File: config.mk
export PLATFORM = asap7
export DESIGN_NAME = button_method_caller
export DESIGN_NICKNAME = d
export VERILOG_FILES = /design/src/rtl/button_method_caller.sv
export SDC_FILE = /design/constraint.sdc
export NUM_CORES = 1
export LEC_CHECK = 0
export ABC_CLOCK_PERIOD_IN_PS = 505
export CAP_MARGIN = 20
export CORE_UTILIZATION = 60
export CORNER = BC
export CTS_CLUSTER_SIZE = 20
export DETAILED_ROUTE_END_ITERATION = 10
export DONT_BUFFER_PORTS = 1
export GPL_ROUTABILITY_DRIVEN = 0
export HOLD_SLACK_MARGIN = 8.0
export PLACE_DENSITY = 0.77
export SLEW_MARGIN = 10
export SYNTH_ARGS = -nofsm -noshare
export SYNTH_HDL_FRONTEND = slang
export SYNTH_SLANG_ARGS = --single-unit
File: constraint.sdc
# times in ps, capacitances in fF
create_clock -name CLK -period 505 [get_ports CLK]
set_clock_uncertainty 10 [all_clocks]
set_input_delay 50.5 -clock CLK [delete_from_list [all_inputs] [get_ports CLK]]
set_output_delay 50.5 -clock CLK [all_outputs]
set_load 1 [all_outputs]
File: src/rtl/button_method_caller.sv
// Push-button initiator for a Bluespec action method: synchronise, debounce, queue presses
// and issue one EN_inc strobe per accepted press whenever the callee reports RDY_inc.
module button_method_caller #(
  parameter int unsigned DEBOUNCE_CYCLES = 12000,
  parameter int unsigned MAX_PENDING     = 3,
  parameter int unsigned CALLS_W         = 8
) (
  input  logic               CLK,
  input  logic               RST,
  input  logic               btn_i,
  input  logic               RDY_inc,
  output logic               EN_inc,
  output logic [3:0]         pending,
  output logic               dropped,
  output logic [CALLS_W-1:0] call_count
);

  localparam int unsigned        DcntW   = $clog2(DEBOUNCE_CYCLES);
  localparam logic [DcntW-1:0]   DcntMax = DcntW'(DEBOUNCE_CYCLES - 1);
  localparam logic [3:0]         PendMax = 4'(MAX_PENDING);

  logic               s1_q, s2_q;
  logic               db_q, db_d;
  logic [DcntW-1:0]   dcnt_q, dcnt_d;
  logic [3:0]         pend_q, pend_d;
  logic               drop_q, drop_d;
  logic [CALLS_W-1:0] calls_q, calls_d;
  logic               press;
  logic               issue;

  // Two-flop synchroniser; only s2_q is allowed to reach the debouncer.
  always_ff @(posedge CLK or posedge RST) begin
    if (RST) begin
      s1_q <= 1'b0;
      s2_q <= 1'b0;
    end else begin
      s1_q <= btn_i;
      s2_q <= s1_q;
    end
  end

  // A new level must be seen for DEBOUNCE_CYCLES consecutive cycles before it is accepted;
  // any return to the accepted level restarts the count.
  always_comb begin
    db_d   = db_q;
    dcnt_d = '0;
    press  = 1'b0;
    if (s2_q != db_q) begin
      if (dcnt_q == DcntMax) begin
        db_d  = s2_q;
        press = s2_q;
      end else begin
        dcnt_d = dcnt_q + DcntW'(1'b1);
      end
    end
  end

  assign issue = (pend_q != 4'd0) && RDY_inc;

  always_comb begin
    pend_d  = pend_q;
    drop_d  = drop_q;
    calls_d = calls_q;
    case ({press, issue})
      2'b10: begin
        if (pend_q < PendMax) begin
          pend_d = pend_q + 4'd1;
        end else begin
          drop_d = 1'b1;
        end
      end
      2'b01:   pend_d = pend_q - 4'd1;
      default: pend_d = pend_q;
    endcase
    if (issue) begin
      calls_d = calls_q + CALLS_W'(1'b1);
    end
  end

  always_ff @(posedge CLK or posedge RST) begin
    if (RST) begin
      db_q    <= 1'b0;
      dcnt_q  <= '0;
      pend_q  <= 4'd0;
      drop_q  <= 1'b0;
      calls_q <= '0;
    end else begin
      db_q    <= db_d;
      dcnt_q  <= dcnt_d;
      pend_q  <= pend_d;
      drop_q  <= drop_d;
      calls_q <= calls_d;
    end
  end

  assign EN_inc     = issue;
  assign pending    = pend_q;
  assign dropped    = drop_q;
  assign call_count = calls_q;

endmodule

File: asap7_excerpts/config.mk
# Excerpt of asap7/config.mk
# The design's config.mk overrides what is set with ?=.
export DONT_USE_CELLS          = *x1p*_ASAP7* *xp*_ASAP7*
export DONT_USE_CELLS          += SDF* ICG*
export MIN_ROUTING_LAYER       ?= M2
export MIN_CLK_ROUTING_LAYER   ?= M4
export MAX_ROUTING_LAYER       ?= M7
File: asap7_excerpts/tech.lef
# Excerpt of asap7/lef/asap7_tech_1x_201209.lef
LAYER M1
  TYPE ROUTING ;
  DIRECTION VERTICAL ;
  PITCH 0.036 ;
  WIDTH 0.018 ;
END M1
LAYER M2
  TYPE ROUTING ;
  DIRECTION HORIZONTAL ;
  WIDTH 0.018 ;
  PITCH 0.045 0.036 ;
END M2
LAYER M3
  TYPE ROUTING ;
  DIRECTION VERTICAL ;
  PITCH 0.036 ;
  WIDTH 0.018 ;
END M3
LAYER M4
  TYPE ROUTING ;
  DIRECTION HORIZONTAL ;
  PITCH 0.048 ;
  WIDTH 0.024 ;
END M4
LAYER M5
  TYPE ROUTING ;
  DIRECTION VERTICAL ;
  PITCH 0.048 ;
  WIDTH 0.024 ;
END M5
LAYER M6
  TYPE ROUTING ;
  DIRECTION HORIZONTAL ;
  PITCH 0.064 ;
  WIDTH 0.032 ;
END M6
LAYER M7
  TYPE ROUTING ;
  DIRECTION VERTICAL ;
  PITCH 0.064 ;
  WIDTH 0.032 ;
  TYPE ROUTING ;
  DIRECTION VERTICAL ;
END M7
# Excerpt of asap7/lef/asap7sc7p5t_28_R_1x_220121a.lef
SITE asap7sc7p5t
  CLASS CORE ;
  SIZE 0.054 BY 0.270 ;
END asap7sc7p5t
File: asap7_excerpts/setRC.tcl
# Excerpt of asap7/setRC.tcl
# kohm/um and fF/um, for estimates until the routed wires are extracted.
set_layer_rc -layer M2 -resistance 4.62311E-02 -capacitance 1.84542E-01
set_layer_rc -layer M3 -resistance 3.63251E-02 -capacitance 1.53955E-01
set_layer_rc -layer M4 -resistance 2.03083E-02 -capacitance 1.89434E-01
set_layer_rc -layer M5 -resistance 1.93005E-02 -capacitance 1.71593E-01
set_layer_rc -layer M6 -resistance 1.18619E-02 -capacitance 1.76146E-01
set_layer_rc -layer M7 -resistance 1.25311E-02 -capacitance 1.47030E-01
set_wire_rc -signal -resistance 3.23151E-02 -capacitance 1.73323E-01
set_wire_rc -clock -resistance 5.13971E-02 -capacitance 1.44549E-01
File: asap7_excerpts/cells.lib
/* An excerpt, not the whole library; the values are those that the flow read. It holds, for a
   selection of cell families, the type with the most instances after synthesis of the first run. It
   also covers part of the worst setup path after synthesis of the first run. Some of that path's
   arcs have their delay table, with only the index points near the path's slews and loads. All
   files have the units and conditions of the first. Everything else is left out. */
/* asap7/lib/NLDM/asap7sc7p5t_INVBUF_RVT_FF_nldm_220122.lib.gz */
library (asap7sc7p5t_INVBUF_RVT_FF_nldm_211120) {
  delay_model : table_lookup;
  capacitive_load_unit (1,ff);
  leakage_power_unit : "1pW";
  time_unit : "1ps";
  voltage_unit : "1V";
  nom_temperature : 0;
  nom_voltage : 0.77;
  operating_conditions (PVT_0P77V_0C) {
    process : 1;
    temperature : 0;
    voltage : 0.77;
  }
  lu_table_template (delay_template_7x7_x1) {
    variable_1 : input_net_transition;
    variable_2 : total_output_net_capacitance;
  }
  cell (BUFx6f_ASAP7_75t_R) {
    area : 0.1458;
    pin (Y) {
      direction : output;
      function : "A";
      max_capacitance : 184.32;
      timing () {
        related_pin : "A";
        timing_sense : positive_unate;
        timing_type : combinational;
        cell_fall (delay_template_7x7_x1) {
          index_1 ("5, 10, 20");
          index_2 ("2.88, 5.76");
          values ( \
            "11.6621, 13.293", \
            "13.3651, 14.9841", \
            "16.4406, 18.0847" \
          );
        }
      }
    }
    pin (A) {
      direction : input;
      capacitance : 1.33316;
    }
  }
  cell (INVx1_ASAP7_75t_R) {
    area : 0.04374;
    leakage_power () {
      value : 32.6162;
    }
    pin (Y) {
      direction : output;
      function : "!A";
      max_capacitance : 46.08;
    }
    pin (A) {
      direction : input;
      capacitance : 0.683716;
    }
  }
}
/* asap7/lib/NLDM/asap7sc7p5t_OA_RVT_FF_nldm_211120.lib.gz */
library (asap7sc7p5t_OA_RVT_FF_nldm_211120) {
  lu_table_template (delay_template_7x7_x1) {
    variable_1 : input_net_transition;
    variable_2 : total_output_net_capacitance;
  }
  cell (OA21x2_ASAP7_75t_R) {
    area : 0.10206;
    pin (Y) {
      direction : output;
      function : "(A1 * B) + (A2 * B)";
      max_capacitance : 92.16;
      timing () {
        related_pin : "A1";
        timing_sense : positive_unate;
        timing_type : combinational;
        cell_fall (delay_template_7x7_x1) {
          index_1 ("20, 40");
          index_2 ("1.44, 2.88, 5.76");
          values ( \
            "20.2547, 22.7275, 26.8179", \
            "23.7309, 26.284, 30.5035" \
          );
        }
      }
    }
    pin (A1) {
      direction : input;
      capacitance : 0.618357;
    }
    pin (A2) {
      direction : input;
      capacitance : 0.64849;
    }
    pin (B) {
      direction : input;
      capacitance : 0.636321;
    }
  }
}
/* asap7/lib/NLDM/asap7sc7p5t_SIMPLE_RVT_FF_nldm_211120.lib.gz */
library (asap7sc7p5t_SIMPLE_RVT_FF_nldm_250407) {
  lu_table_template (delay_template_7x7) {
    variable_1 : input_net_transition;
    variable_2 : total_output_net_capacitance;
  }
  cell (AND2x2_ASAP7_75t_R) {
    area : 0.08748;
    pin (Y) {
      direction : output;
      function : "(A * B)";
      max_capacitance : 92.16;
      timing () {
        related_pin : "A";
        timing_sense : positive_unate;
        timing_type : combinational;
        cell_fall (delay_template_7x7) {
          index_1 ("5, 10, 20");
          index_2 ("1.44, 2.88");
          values ( \
            "14.7889, 17.0451", \
            "16.4898, 18.7461", \
            "19.8157, 22.0731" \
          );
        }
      }
    }
    pin (A) {
      direction : input;
      capacitance : 0.565527;
    }
    pin (B) {
      direction : input;
      capacitance : 0.577011;
    }
  }
  cell (AND3x1_ASAP7_75t_R) {
    area : 0.08748;
    cell_leakage_power : 64.4823;
    leakage_power () {
      value : 64.4823;
    }
    pin (Y) {
      direction : output;
      function : "(A * B * C)";
      max_capacitance : 46.08;
    }
    pin (A) {
      direction : input;
      capacitance : 0.653322;
    }
    pin (B) {
      direction : input;
      capacitance : 0.612447;
    }
    pin (C) {
      direction : input;
      capacitance : 0.645417;
    }
  }
  cell (NAND2x1_ASAP7_75t_R) {
    area : 0.08748;
    cell_leakage_power : 73.0228;
    leakage_power () {
      value : 73.0228;
    }
    pin (Y) {
      direction : output;
      function : "(!A) + (!B)";
      max_capacitance : 46.08;
    }
    pin (A) {
      direction : input;
      capacitance : 1.07898;
    }
    pin (B) {
      direction : input;
      capacitance : 1.08055;
    }
  }
  cell (OR3x1_ASAP7_75t_R) {
    area : 0.08748;
    cell_leakage_power : 72.8067;
    leakage_power () {
      value : 72.8067;
    }
    pin (Y) {
      direction : output;
      function : "(A) + (B) + (C)";
      max_capacitance : 46.08;
    }
    pin (A) {
      direction : input;
      capacitance : 0.653695;
    }
    pin (B) {
      direction : input;
      capacitance : 0.613187;
    }
    pin (C) {
      direction : input;
      capacitance : 0.646268;
    }
  }
  cell (OR5x1_ASAP7_75t_R) {
    area : 0.11664;
    pin (Y) {
      direction : output;
      function : "(A) + (B) + (C) + (D) + (E)";
      max_capacitance : 46.08;
      timing () {
        related_pin : "A";
        timing_sense : positive_unate;
        timing_type : combinational;
        cell_fall (delay_template_7x7) {
          index_1 ("20, 40, 80");
          index_2 ("0.72, 1.44, 2.88");
          values ( \
            "28.3299, 31.511, 36.6507", \
            "33.325, 36.5633, 41.723", \
            "40.8286, 43.9722, 49.1674" \
          );
        }
      }
    }
    pin (A) {
      direction : input;
      capacitance : 0.56734;
    }
    pin (B) {
      direction : input;
      capacitance : 0.522478;
    }
    pin (C) {
      direction : input;
      capacitance : 0.520474;
    }
    pin (D) {
      direction : input;
      capacitance : 0.52088;
    }
    pin (E) {
      direction : input;
      capacitance : 0.561649;
    }
  }
  cell (XNOR2x1_ASAP7_75t_R) {
    area : 0.17496;
    pin (Y) {
      direction : output;
      function : "(A * B) + (!A * !B)";
      max_capacitance : 46.08;
      timing () {
        related_pin : "B";
        timing_sense : non_unate;
        timing_type : combinational;
        cell_rise (delay_template_7x7) {
          index_1 ("5, 10, 20");
          index_2 ("0.72, 1.44, 2.88");
          values ( \
            "7.48955, 9.42992, 13.1912", \
            "8.69749, 10.626, 14.3929", \
            "10.4827, 12.7339, 16.782" \
          );
        }
      }
    }
    pin (A) {
      direction : input;
      capacitance : 1.68122;
    }
    pin (B) {
      direction : input;
      capacitance : 1.69924;
    }
  }
}
/* asap7/lib/NLDM/asap7sc7p5t_SEQ_RVT_FF_nldm_220123.lib */
library (asap7sc7p5t_SEQ_RVT_FF_nldm_220123) {
  cell (DFFASRHQNx1_ASAP7_75t_R) {
    area : 0.37908;
    leakage_power () {
      value : 190.671;
    }
    pin (QN) {
      direction : output;
      function : "IQN";
      max_capacitance : 46.08;
    }
    pin (CLK) {
      direction : input;
      capacitance : 0.503152;
    }
    pin (D) {
      direction : input;
      capacitance : 0.623429;
    }
    pin (RESETN) {
      direction : input;
      capacitance : 0.802909;
    }
    pin (SETN) {
      direction : input;
      capacitance : 1.16446;
    }
    ff (IQN,IQNN) {
      clear : "!SETN";
      clocked_on : "CLK";
      next_state : "!D";
      preset : "!RESETN";
    }
  }
}
# Word level (Yosys, flattened, before mapping)
# Cells that the tools add are included.
dict set report op_classes {
  addsub 4
  multipliers 0
  div_mod_pow 0
  n_lt_le_gt_ge 1
  n_eq_ne 5
  shifts 0
  mux 6
  n_bitwise 1
  n_reduce_logical 6
}
# operator count
set ops {}
lappend ops {{$mux W14} 2}
lappend ops {{$add A14 B1 Y14 const B} 1}
lappend ops {{$eq A14 B14 Y1 const B} 1}
lappend ops {{$add A8 B1 Y8 const B} 1}
lappend ops {{$pmux W4 S2} 1}
lappend ops {{$reduce_and A2 Y1} 3}
lappend ops {{$add A4 B1 Y4 const B} 1}
lappend ops {{$lt A4 B2 Y1 const B} 1}
lappend ops {{$mux W4} 1}
lappend ops {{$reduce_bool A4 Y1} 1}
lappend ops {{$sub A4 B1 Y4 const B} 1}
lappend ops {{$eq A2 B1 Y1 const B} 1}
lappend ops {{$eq A2 B2 Y1 const B} 1}
lappend ops {{$mux W1} 2}
lappend ops {{$ne A2 B2 Y1 const B} 1}
lappend ops {{$reduce_bool A2 Y1} 1}
lappend ops {{$logic_and A1 B1 Y1} 1}
lappend ops {{$ne A1 B1 Y1} 1}
lappend ops {{$not A1 Y1} 1}
dict set report word_totals {
  regBits 30
  latch_bits 0
  ram_bits 0
  romBits 0
  input_bits 4
  output_inout_bits 14
  n_memories 0
}

# Depth between registers and ports, before layout
# Gate-level depths: netlist of the first run.
dict set report depth {
  ltp_word 6
  mapped_depth 10
}

# Least setup slack after synthesis of the first run
# No wires, ideal clock.
dict set report synth_timing {
  path_type {register to register}
  start {register dcnt_q[0]}
  end {register pend_q[2], in the netlist pending[2]}
  setup_ps 15.5
  arrival_ps 241.9
  required_time_ps 479.5
  slack_ps 237.6
  stages_incl_launch_ff 11
  n_path_buf 2
  cell_sequence {DFFASRHQNx1 OR5x1 BUFx3 OR5x1 OA21x2 BUFx6f FAx1 INVx1 AND2x2 AO22x2 XNOR2x1}
}
dict set report synth_between {
  elab_chain_cells 6
  word_cells_on_any_way 9
  classes_between {eq/ne: 4; mux: 3; reduce/logical: 2}
}
# element line
set synth_lines {}
lappend synth_lines {{start, declared} 24} ;# logic [DcntW-1:0] dcnt_q, dcnt_d;
lappend synth_lines {{start signal, assigned} 89} ;# dcnt_q <= dcnt_d;
lappend synth_lines {{$eq A14 B14 Y1 (*)} 49} ;# if (dcnt_q == DcntMax) begin
lappend synth_lines {{$mux W1 (*)} 49}
lappend synth_lines {{$mux W1 (*)} 48} ;# if (s2_q != db_q) begin
lappend synth_lines {{$eq A2 B2 Y1 or $eq A2 B1 Y1 (tied branches)} 64} ;# case ({press, issue})
lappend synth_lines {{$ne A2 B2 Y1 (no source line) or $reduce_bool A2 Y1 (tied branches)} -}
lappend synth_lines {{$reduce_and A2 Y1 (no source line)} -}
lappend synth_lines {{end signal, assigned} 90} ;# pend_q <= pend_d;
lappend synth_lines {{end, declared} 25} ;# logic [3:0] pend_q, pend_d;
# Every way passes the cells marked *; elsewhere a longest branch is shown, timed or not.
# A chain may end at the register's enable or synchronous reset.

# Final worst setup path of the first run
# Same ends and word-level chain as after synthesis.

# Use of the excerpt's cells after synthesis of the first run
# lib_cell count total_area_um2
set synth_cell_usage {}
lappend synth_cell_usage {DFFASRHQNx1 30 11.372}
lappend synth_cell_usage {INVx1 20 0.875}
lappend synth_cell_usage {AND3x1 10 0.875}
lappend synth_cell_usage {NAND2x1 10 0.875}
lappend synth_cell_usage {OR3x1 10 0.875}
lappend synth_cell_usage {AND2x2 7 0.612}
lappend synth_cell_usage {OR5x1 3 0.350}
lappend synth_cell_usage {OA21x2 3 0.306}
lappend synth_cell_usage {XNOR2x1 2 0.350}
lappend synth_cell_usage {BUFx6f 1 0.146}
lappend synth_cell_usage {{other types (17)} 38 4.636}
lappend synth_cell_usage {{all cells} 134 21.272}

# Worst setup path after synthesis of the first run, arc by arc
# No wires, ideal clock.
dict set report synth_launch {
  path_type {register to register}
  launch_clock_arrival_ps 0.0
}
# lib_cell arc edges input_transition_ps load_cap_fF arc_delay_ps t_out_ps
set synth_arcs {}
lappend synth_arcs {DFFASRHQNx1 {CLK to QN} {rise to fall} 0.0 3.99 48.9 48.9}
lappend synth_arcs {OR5x1 {A to Y} {fall to fall} 32.1 0.69 31.2 80.2}
lappend synth_arcs {BUFx3 {A to Y} {fall to fall} 11.4 5.20 18.0 98.2}
lappend synth_arcs {OR5x1 {C to Y} {fall to fall} 11.9 3.71 41.8 140.0}
lappend synth_arcs {OA21x2 {A1 to Y} {fall to fall} 26.6 1.33 21.2 161.2}
lappend synth_arcs {BUFx6f {A to Y} {fall to fall} 8.2 4.50 13.7 174.9}
lappend synth_arcs {FAx1 {CI to CON} {fall to rise} 7.2 1.26 17.0 191.9}
lappend synth_arcs {INVx1 {A to Y} {rise to fall} 32.4 0.55 7.9 199.7}
lappend synth_arcs {AND2x2 {A to Y} {fall to fall} 9.8 0.65 15.2 214.9}
lappend synth_arcs {AO22x2 {B2 to Y} {fall to fall} 5.4 1.70 18.8 233.7}
lappend synth_arcs {XNOR2x1 {B to Y} {fall to rise} 9.2 0.62 8.3 241.9}
dict set report synth_capture {
  arrival_ps 241.9
  required_time_ps 479.5
  slack_ps 237.6
}

==> flow_metrics.env, run 1 <==
export IMPL_outcome="completed"
export IMPL_route_detailed_drc=0
export IMPL_fin_cells=213
export IMPL_drtPass1Iterations=3
export IMPL_p_switching_uw=92.1
export IMPL_clkPwrFrac=0.180
export IMPL_syn_inst=134
export IMPL_netlist_area_um2=21.3
export IMPL_synth_cell_types=27
export IMPL_fin_crit_sh=0.551
export IMPL_synth_top_cell_area_share=0.535
export IMPL_m3_usage=0.130
export IMPL_grtUsagem2=0.141
export IMPL_die_w_um=7.95
export IMPL_initial_utilization=0.637
export IMPL_io_pins=18
export IMPL_vias_per_cell=5.79
export IMPL_setup_worst_path_start_class="flip-flop"
export IMPL_slew_headroom=0.439
export IMPL_wl_m2_um=112
export IMPL_finalWorstSetupSlack_ps=227
export IMPL_synth_area_top_cells="DFFASRHQNx1 53%, XNOR2x2 4.5%, AND3x1 4.1%"
export IMPL_synth_common_cells="30 x DFFASRHQNx1, 20 x INVx1, 10 x AND3x1, 10 x NAND2x1, 10 x OR3x1"
export IMPL_cp_max_fo=7
export IMPL_period_minus_slack_ps=278
export IMPL_power_density_nw_per_um2=10400
export IMPL_num_antenna_cells=0
export IMPL_routed_wl_m4_um=33
export IMPL_power_frac_seq=0.471
export IMPL_hold_viol=0
export IMPL_fin_hold_ws_ps=13.1
export IMPL_port_buffers=0
export IMPL_critical_path_class="reg -> reg"
export IMPL_wl_per_cell_um=1.42
export IMPL_ys_ff_latch=30
export IMPL_grt_pass1_wl_um=519
export IMPL_fmax_mhz=3590
export IMPL_root_buffer="BUFx2"
export IMPL_internal_power_uw=161
export IMPL_ir_drop_v=0.00780
export IMPL_power_leakage_uw=0.0103
export IMPL_route_vias_total=1233
export IMPL_final_max_slew_violation_count=0
export IMPL_row_count=21
export IMPL_die_h_um=7.95
export IMPL_synthToLayoutAreaGrowth_pct=14.1
export IMPL_wl_m3_um=146
export IMPL_ys_warn_count=1
export IMPL_utilization=0.727
export IMPL_numPlacedInstances=203
export IMPL_hp_class="in -> reg"
export IMPL_switching_share=0.363
export IMPL_grt_busiest_layer="M2"
export IMPL_insertion_delay_ps=36
export IMPL_grt_pass1_vias=1203
export IMPL_cts_setup_buffers=0
export IMPL_overflow=0
export IMPL_p_comb_frac=0.350
export IMPL_ant_nets=0
export IMPL_drv_cap=0
export IMPL_dp_hpwl_um=223
export IMPL_worstPathRequired_ps=517
export IMPL_nNetsFinal=176
export IMPL_yosysMostFrequentCell="DFFASRHQNx1"
export IMPL_end_kind="flip-flop"
export IMPL_cts_resized=0
export IMPL_rsz0062_at_grt="no"
export IMPL_use_m4=0.0355
export IMPL_h_tree_depth=2
export IMPL_ys_seq_area_frac=0.535
export IMPL_cts_tree="done"
export IMPL_setup_viol=0
export IMPL_setup_tns_ps=0
export IMPL_cts_reportedPaths_clkPinSlew_ps=19
export IMPL_worstPathArrival_ps=290
export IMPL_drt_wl_total_um=302
export IMPL_die_area_um2=63.3
export IMPL_grt_max_degree=31
export IMPL_place_worst_setup_slack_ps=231
export IMPL_clockBufferDepth=2
export IMPL_drt_iter0_drc=16
export IMPL_worst_pin_slew_ps=180
export IMPL_drive_above_1_share=0.228
export IMPL_grt_use_total=0.0676
export IMPL_cts_buffers=5
export IMPL_core_area_um2=33.4
export IMPL_clock_sinks=30
export IMPL_synthFlopType="DFFASRHQNx1"
export IMPL_synth_top_cell_by_area="DFFASRHQNx1"
export IMPL_avgSynthCellArea_um2=0.159
export IMPL_synthArstFlopShare=1.00
worst paths after layout:
path                            slack, ps  cells past startpoint                start                endpoint
worst max-delay path                  227                      8  dcnt_q[0]$_DFF_PP0_  pending[2]$_DFFE_PP0P_
worst min-delay path                   13                      2                btn_i          s1_q$_DFF_PP0_
worst max register to register        227                      8  dcnt_q[0]$_DFF_PP0_  pending[2]$_DFFE_PP0P_
worst min register to register         22                      1       s1_q$_DFF_PP0_          s2_q$_DFF_PP0_
max in group asynchronous             422                      1                  RST          s2_q$_DFF_PP0_
min in group asynchronous              35                      1                  RST     dcnt_q[3]$_DFF_PP0_
state kept, by name, indices dropped and copies added (netlist names):
register and flops:
pending 4, dcnt_q 14, call_count 8, s2_q 1, dropped 1, s1_q 1
db_q 1
metrics by stage:
stage	total power (uW)	area (um^2)
after floorplan	203	22.5
after global placement	208	23.5
after detailed placement	210	23.5
after CTS	255	24.2
after global routing	264	24.3
final	253	24.3
layout make-up:
| cell class | count | area (um^2) |
|---|---|---|
| Sequential cell | 30 | 11.4 |
| Fill cell | 152 | 9.11 |
| Timing Repair Buffer | 3 | 0.219 |
| Inverter | 20 | 0.875 |
| Tap cell | 42 | 1.22 |
| Tie cell | 30 | 1.31 |
| Clock buffer | 7 | 0.510 |
| Multi-Input combinational cell | 81 | 8.75 |
cell usage in the layout (no fill, tap or decap), drive strengths merged:
| cell type | instances |
|---|---|
| OR4 | 1 |
| TIEHI | 30 |
| INV | 20 |
| NAND2 | 10 |
| DFFASRHQN | 30 |
| AOI211 | 1 |
| OAI21 | 5 |
| AND3 | 10 |
| XOR2 | 4 |
| NOR2 | 4 |
| AO22 | 1 |
| OR2 | 5 |
| OA21 | 3 |
| AO21 | 2 |
| XNOR2 | 8 |
| AND4 | 2 |
| AOI21 | 1 |
| OA211 | 2 |
| OR3 | 10 |
| FA | 1 |
| OR5 | 3 |
| BUF | 10 |
| AND2 | 7 |
| NOR3 | 1 |
power by group through the flow:
stage	Clock [uW]	Sequential, uW	Combinational (uW)
3_3_place_gp	0	121	87.1
2_1_floorplan	0	119	83.6
6_report	45.5	119	88.6
4_1_cts	46.4	120	89.4
3_5_place_dp	0	122	88.4
5_1_grt	49.2	121	93.5
critical path, cell delays in order (launching register included):
cell and delay (ps):
DFFASRHQNx1 56, OR5x1 49, OR5x1 48, OA21x2 27
FAx1 21, INVx1 8, AND2x2 15, AO22x2 19
XNOR2x1 8
cell families after synthesis:
group | share of synthesized area
and+or+nand+nor | 0.228
DFF | 0.535
buffers and inverters | 0.0521
AOI/OAI and AO/OA | 0.0822
xor gates and xnor gates | 0.0918
adders and majority gates | 0.00960
other | 0.00206
routing by layer:
metal  vias up  share of wire
M4          13           0.11
M6           0              0
M5           0          0.033
M3          76           0.48
M1         471              -
M7           -              0
M2         673           0.37
timing repair:
action | CTS | global route
endpoints found under the hold margin | 1 | 1
hold buffers | 2 | 1
endpoints found under the setup margin | 0 | 0
Power figures use the tool's default switching activity.
==> run 2: changes to the inputs <==
--- a/config.mk
+++ b/config.mk
@@ -5,16 +5,17 @@
 export SDC_FILE = /design/constraint.sdc
 export NUM_CORES = 1
 export LEC_CHECK = 0
-export ABC_CLOCK_PERIOD_IN_PS = 505
+export ABC_AREA = 1
+export ABC_CLOCK_PERIOD_IN_PS = 240
 export CAP_MARGIN = 20
-export CORE_UTILIZATION = 60
+export CORE_UTILIZATION = 56
 export CORNER = BC
 export CTS_CLUSTER_SIZE = 20
 export DETAILED_ROUTE_END_ITERATION = 10
 export DONT_BUFFER_PORTS = 1
 export GPL_ROUTABILITY_DRIVEN = 0
 export HOLD_SLACK_MARGIN = 8.0
-export PLACE_DENSITY = 0.77
+export PLACE_DENSITY = 0.76
 export SLEW_MARGIN = 10
 export SYNTH_ARGS = -nofsm -noshare
 export SYNTH_HDL_FRONTEND = slang
==> constraint.sdc (replaced) <==
# times in ps, capacitances in fF
create_clock -name CLK -period 240 [get_ports CLK]
set_clock_uncertainty 10 [all_clocks]
set_input_delay 24 -clock CLK [delete_from_list [all_inputs] [get_ports CLK]]
set_output_delay 24 -clock CLK [all_outputs]
set_load 1 [all_outputs]
==> run 2 against run 1 <==
Compared with the run above:
- synthesized cell count grew 16%
- highest routed layer unchanged
- synthesized area grew 11%
- clock power rose to 3.1 times the previous value
- flip-flop and latch count stayed put
- worst setup slack lost 220 ps
- wire length is 16% higher
- combinational power increased by 140%
- die area rose by 14%
==> flow_metrics.env, run 2 <==
export IMPL_numPlacedInstances=239
export IMPL_row_count=23
export IMPL_fin_crit_sh=0.958
export IMPL_route_detailed_drc=0
export IMPL_ant_nets=0
export IMPL_p_total_uw=595
export IMPL_fmax_mhz=4350
export IMPL_r2r_end="pending[2]$_DFFE_PP0P_"
export IMPL_clock_sinks=30
export IMPL_finalWorstSetupSlack_ps=10.1
export IMPL_cts_buffers=5
export IMPL_routed_wl_m4_um=26
export IMPL_synth_top_cell_by_area="DFFASRHQNx1"
export IMPL_netlist_area_um2=23.6
export IMPL_power_frac_seq=0.399
export IMPL_ys_ff_latch=30
export IMPL_ff2ff_path_depth=11
export IMPL_period_minus_slack_ps=230
export IMPL_power_density_nw_per_um2=20400
export IMPL_avgSynthCellArea_um2=0.151
export IMPL_die_area_um2=72.1
export IMPL_synth_cell_types=22
export IMPL_syn_inst=156
export IMPL_grt_pass1_vias=1348
export IMPL_synth_top_cell_area_share=0.482
export IMPL_core_area_um2=39.9
export IMPL_p_switching_uw=213
export IMPL_insertion_delay_ps=36
export IMPL_route_vias_total=1419
export IMPL_wl_per_cell_um=1.33
export IMPL_outcome="completed"
export IMPL_die_w_um=8.49
export IMPL_drv_cap=0
export IMPL_grt_pass1_wl_um=572
export IMPL_cp_max_fo=3
export IMPL_slew_headroom=0.407
export IMPL_end_kind="flip-flop"
export IMPL_hp_class="in -> async"
export IMPL_initial_utilization=0.592
export IMPL_wl_m3_um=187
export IMPL_grt_max_degree=31
export IMPL_synthFlopType="DFFASRHQNx1"
export IMPL_final_max_slew_violation_count=0
export IMPL_cts_tree="done"
export IMPL_port_buffers=0
export IMPL_multiInputGateArea_um2=10.7
export IMPL_num_antenna_cells=0
export IMPL_io_pins=18
export IMPL_place_worst_setup_slack_ps=6.07
export IMPL_worst_pin_slew_ps=190
export IMPL_synthToLayoutAreaGrowth_pct=23.4
export IMPL_stdcell_area_um2=29.1
export IMPL_synth_area_top_cells="DFFASRHQNx1 48%, XOR2x2 7.5%, NAND2x1 7.0%"
export IMPL_ir_drop_v=0.00491
export IMPL_largest_reg_flops=14
export IMPL_synth_common_cells="31 x INVx1, 30 x DFFASRHQNx1, 19 x NAND2x1"
export IMPL_p_comb_frac=0.361
export IMPL_placed_cell_area_um2=26.9
export IMPL_drive_above_1_share=0.300
export IMPL_root_buffer="BUFx2"
export IMPL_hold_viol=0
export IMPL_critical_path_class="reg -> reg"
export IMPL_worstPathArrival_ps=244
export IMPL_layout_area_seq_um2=11.4
export IMPL_internal_power_uw=382
export IMPL_vias_per_cell=5.40
export IMPL_clockBufferDepth=2
export IMPL_r2r_slack_ps=10
export IMPL_timing_rr_start="dcnt_q[1]$_DFF_PP0_"
export IMPL_nNetsFinal=221
export IMPL_overflow=0
export IMPL_clkPwrFrac=0.240
export IMPL_ys_warn_count=1
export IMPL_setup_viol=0
export IMPL_grt_use_total=0.0648
export IMPL_mostFrequentLayoutCells="30 x INVx1, 30 x DFFASRHQNx1, 30 x TIEHIx1, 20 x BUFx3, 18 x NAND2x1"
export IMPL_drt_wl_total_um=351
export IMPL_ys_seq_area_frac=0.482
export IMPL_yosysMostFrequentCell="INVx1"
export IMPL_die_h_um=8.49
export IMPL_power_leakage_uw=0.0148
export IMPL_drtPass1Iterations=2
export IMPL_cts_reportedPaths_clkPinSlew_ps=21
export IMPL_setup_tns_ps=0
export IMPL_regMostFlops="dcnt_q"
export IMPL_drt_iter0_drc=10
export IMPL_fin_cells=263
export IMPL_synthArstFlopShare=1.00
export IMPL_fillCellCount=203
export IMPL_dp_hpwl_um=261
export IMPL_h_tree_depth=2
export IMPL_wl_m2_um=123
export IMPL_switching_share=0.357
export IMPL_worstPathRequired_ps=254
export IMPL_setup_worst_path_start_class="flip-flop"
[run 2: changes by cell type after synthesis, sizes merged, moves of 3 or more]
cell	delta
NAND2	+11
XNOR2	-7
INV	+12
OR2	-5
OR5	-3
NAND3	+5
AOI21	+5
NOR2	+14
XOR2	+7
OR3	-10
[run 2: what timing repair did]
action                                  in CTS  in global routing
setup buffers                                0                 11
endpoints found under the hold margin        2                  0
resized for setup                            0                  2
endpoints found under the setup margin       0                  1
hold buffers                                 5                  0
[run 2: power groups by stage]
stage | logic, uW | clock network [uW] | registers [uW]
6_report | 215 | 143 | 237
5_1_grt | 225 | 150 | 240
4_1_cts | 214 | 145 | 238
3_5_place_dp | 212 | 0 | 242
3_3_place_gp | 210 | 0 | 241
2_1_floorplan | 199 | 0 | 238
[run 2: worst max path at each step]
stage	from	slack, ps	to
finish	dcnt_q[1]$_DFF_PP0_	10	pending[2]$_DFFE_PP0P_
global route	dcnt_q[2]$_DFF_PP0_	-0.8	pending[2]$_DFFE_PP0P_
CTS	dcnt_q[7]$_DFF_PP0_	3	pending[2]$_DFFE_PP0P_
detailed placement	dcnt_q[7]$_DFF_PP0_	6	pending[2]$_DFFE_PP0P_
global placement	dcnt_q[0]$_DFF_PP0_	10	pending[2]$_DFFE_PP0P_
floorplan	dcnt_q[10]$_DFF_PP0_	1	pending[2]$_DFFE_PP0P_
[run 2: kinds of logic (layout without fill, tap and decap cells)]
group | Yosys count | after routing | share of synthesized area
AO/OA/AOI/OAI | 15 | 15 | 0.0692
XOR/XNOR | 12 | 12 | 0.0815
adder cells (fa/ha/maj) | 1 | 1 | 0.00865
buffers and inverters | 33 | 65 | 0.0661
flip-flops | 30 | 30 | 0.482
other | 1 | 30 | 0.00185
AND/OR/NAND/NOR | 64 | 64 | 0.291
[run 2: worst max-delay path: stages, from the launching register on]
cell and delay [ps]:
DFFASRHQNx1 53, NOR2x2 13, NAND2x2 13, NOR2x2 13, NAND3x2 14, NAND2x2 11
INVx4 10, FAx1 19, INVx1 13, NOR2x1 11, AOI21x1 11, XOR2x2 25
[run 2: final cells by class]
cell class,instances,share of cell area
clock buffers,8,0.0290
inverters,32,0.0501
multi-input cells,92,0.367
flip-flops and latches,30,0.390
well taps,46,0.0460
tie cells,30,0.0450
repair buffers,25,0.0726
[run 2: through the flow]
stage | hold WS [ps] | utilization
3_5_place_dp | 4.07 | 0.674
2_1_floorplan | 4.03 | -
3_3_place_gp | 4.07 | 0.674
6_report | 6.60 | 0.730
4_1_cts | 9.06 | 0.704
5_1_grt | 8.61 | 0.730
[run 2: routing by layer]
metal	vias to the layer above	global-route usage	part of all wire
M7	-	0	0
M6	0	0	0
M5	0	0.0244	0.037
M4	15	0.0316	0.074
M3	60	0.133	0.53
M2	787	0.130	0.35
M1	557	-	-
==> run 3: changes to the inputs <==
--- a/config.mk
+++ b/config.mk
@@ -7,12 +7,12 @@
 export LEC_CHECK = 0
 export ABC_AREA = 1
 export ABC_CLOCK_PERIOD_IN_PS = 240
+export BUFFER_PORTS_ARGS = -buffer_cell BUFx2_ASAP7_75t_R
 export CAP_MARGIN = 20
-export CORE_UTILIZATION = 56
+export CORE_UTILIZATION = 53
 export CORNER = BC
 export CTS_CLUSTER_SIZE = 20
 export DETAILED_ROUTE_END_ITERATION = 10
-export DONT_BUFFER_PORTS = 1
 export GPL_ROUTABILITY_DRIVEN = 0
 export HOLD_SLACK_MARGIN = 8.0
 export PLACE_DENSITY = 0.76
==> run 3 against run 2 <==
Compared with the run above:
- register-to-register slack barely moved
- cell area rose by 2.7%
- die area rose by 4.3%
- non-clock buffer count rose by 11
- highest routed layer unchanged
- sequential power barely moved
- count of clock-buffer cells in the layout did not move
- hold slack improved by 4.5 ps
- critical endpoint unchanged
- global-route usage fell by 0.15 points
- core utilization fell by 3.5 points
==> flow_metrics.env, run 3 (synthesized netlist as in run 2, its figures left out) <==
export IMPL_outcome="completed"
export IMPL_regMostFlops="dcnt_q"
export IMPL_fmax_mhz=4330
export IMPL_ir_drop_v=0.00324
export IMPL_drt_iter0_drc=13
export IMPL_power_leakage_uw=0.0149
export IMPL_overflow=0
export IMPL_die_h_um=8.67
export IMPL_cts_reportedPaths_clkPinSlew_ps=21
export IMPL_nNetsFinal=232
export IMPL_critical_path_class="reg -> reg"
export IMPL_worst_pin_slew_ps=114
export IMPL_setup_viol=0
export IMPL_rsz0062_at_grt="no"
export IMPL_route_detailed_drc=0
export IMPL_grt_pass1_wl_um=615
export IMPL_root_buffer="BUFx2"
export IMPL_final_max_slew_violation_count=0
export IMPL_end_kind="flip-flop"
export IMPL_clock_sinks=30
export IMPL_worstHoldPathCells=4
export IMPL_mostFrequentLayoutCells="30 x INVx1, 30 x DFFASRHQNx1, 30 x TIEHIx1, 27 x BUFx2, 18 x NAND2x1"
export IMPL_worstPathArrival_ps=247
export IMPL_drv_cap=0
export IMPL_stdcell_area_um2=29.9
export IMPL_path_depth=11
export IMPL_finalWorstSetupSlack_ps=8.93
export IMPL_place_worst_setup_slack_ps=6.41
export IMPL_cpPeakStageDelay_ps=53
export IMPL_slew_headroom=0.644
export IMPL_num_antenna_cells=0
export IMPL_cp_slowest_cell="DFFASRHQNx1"
export IMPL_hp_class="in -> reg"
export IMPL_largest_reg_flops=14
export IMPL_placed_cell_area_um2=28.4
export IMPL_fin_cells=276
export IMPL_drt_wl_total_um=358
export IMPL_utilization=0.695
export IMPL_period_minus_slack_ps=231
export IMPL_wl_per_cell_um=1.30
export IMPL_die_area_um2=75.2
export IMPL_grt_max_degree=20
export IMPL_cp_top_family="simple AND/OR/NAND/NOR gates"
export IMPL_row_count=24
export IMPL_crit_chain="NOR2x2 > NAND2x2 > NOR2x2 > NAND3x2 > NAND2x2 > INVx4 > FAx1 > INVx1 > NOR2x1 > AOI21x1 > XOR2x2"
export IMPL_setup_tns_ps=0
export IMPL_grt_use_total=0.0633
export IMPL_cts_buffers=5
export IMPL_ant_nets=0
export IMPL_clockBufferDepth=2
export IMPL_synthToLayoutAreaGrowth_pct=26.7
export IMPL_grt_pass1_vias=1468
export IMPL_hold_viol=0
export IMPL_h_tree_depth=2
export IMPL_core_area_um2=43.0
export IMPL_cts_tree="done"
export IMPL_fin_crit_sh=0.963
export IMPL_ff2ff_path_depth=11
export IMPL_drive_above_1_share=0.333
export IMPL_insertion_delay_ps=36
export IMPL_worstPathRequired_ps=256
export IMPL_die_w_um=8.67
export IMPL_numPlacedInstances=260
export IMPL_setup_worst_path_start_class="flip-flop"
export IMPL_io_pins=18
export IMPL_port_buffers=17
export IMPL_drtPass1Iterations=2
export IMPL_initial_utilization=0.548
export IMPL_route_vias_total=1467
export IMPL_cp_max_fo=3
export IMPL_vias_per_cell=5.32
export IMPL_crit_buf_inv=2
export IMPL_dp_hpwl_um=283
export IMPL_power_density_nw_per_um2=21400
==> run 3: cell types whose count changed in the layout (fill, tap and decap cells not counted) <==
cell and change:
BUFx3 -5, BUFx2 +16
==> run 3: layout make-up <==
cell class                 instances  area [um^2]
clock buffer                       8        0.846
fill                             218         13.1
inverter                          32         1.46
multi-input combinational         92         10.7
sequential                        30         11.4
tap                               48         1.40
tie                               30         1.31
timing repair buffer              36         2.84
==> run 3: worst register-to-register path: stages (launching register included) <==
cell and delay [ps]:
DFFASRHQNx1 53, NOR2x2 14, NAND2x2 14, NOR2x2 13, NAND3x2 17, NAND2x2 12
INVx4 10, FAx1 19, INVx1 13, NOR2x1 11, AOI21x1 10, XOR2x2 25
==> run 3: final timing paths <==
path                       slack (ps)                start                      to
max                                 9  dcnt_q[1]$_DFF_PP0_  pending[2]$_DFFE_PP0P_
min                                11                btn_i          s1_q$_DFF_PP0_
max reg2reg                         9  dcnt_q[1]$_DFF_PP0_  pending[2]$_DFFE_PP0P_
min reg2reg                        21       s1_q$_DFF_PP0_          s2_q$_DFF_PP0_
max in group asynchronous         145                  RST  pending[1]$_DFFE_PP0P_
min in group asynchronous          15                  RST     dcnt_q[2]$_DFF_PP0_
==> run 3: timing repair <==
action / CTS / global route
endpoints found under the setup margin: 0 / 1
hold buffers: 4 / 0
endpoints found under the hold margin: 19 / 0
setup buffers: 0 / 4
gates resized for setup: 0 / 2
==> run 3: routing by layer <==
metal / GRT usage / routed length [um] / vias up
M7: 0 / 0 / -
M6: 0 / 0 / 0
M5: 0.0209 / 13 / 0
M4: 0.0281 / 24 / 17
M3: 0.141 / 196 / 54
M2: 0.117 / 123 / 817
M1: - / - / 579
==> run 3: metrics by stage <==
step	total power (uW)	hold slack, ps
2_1_floorplan	437	4.03
3_3_place_gp	493	15.2
3_5_place_dp	499	15.1
4_1_cts	641	9.56
5_1_grt	662	9.11
6_report	639	11.1
==> run 3: where the power goes <==
part | switching, uW | internal, uW
Sequential | 35.6 | 202
Clock | 63.7 | 79.8
Combinational | 126 | 132
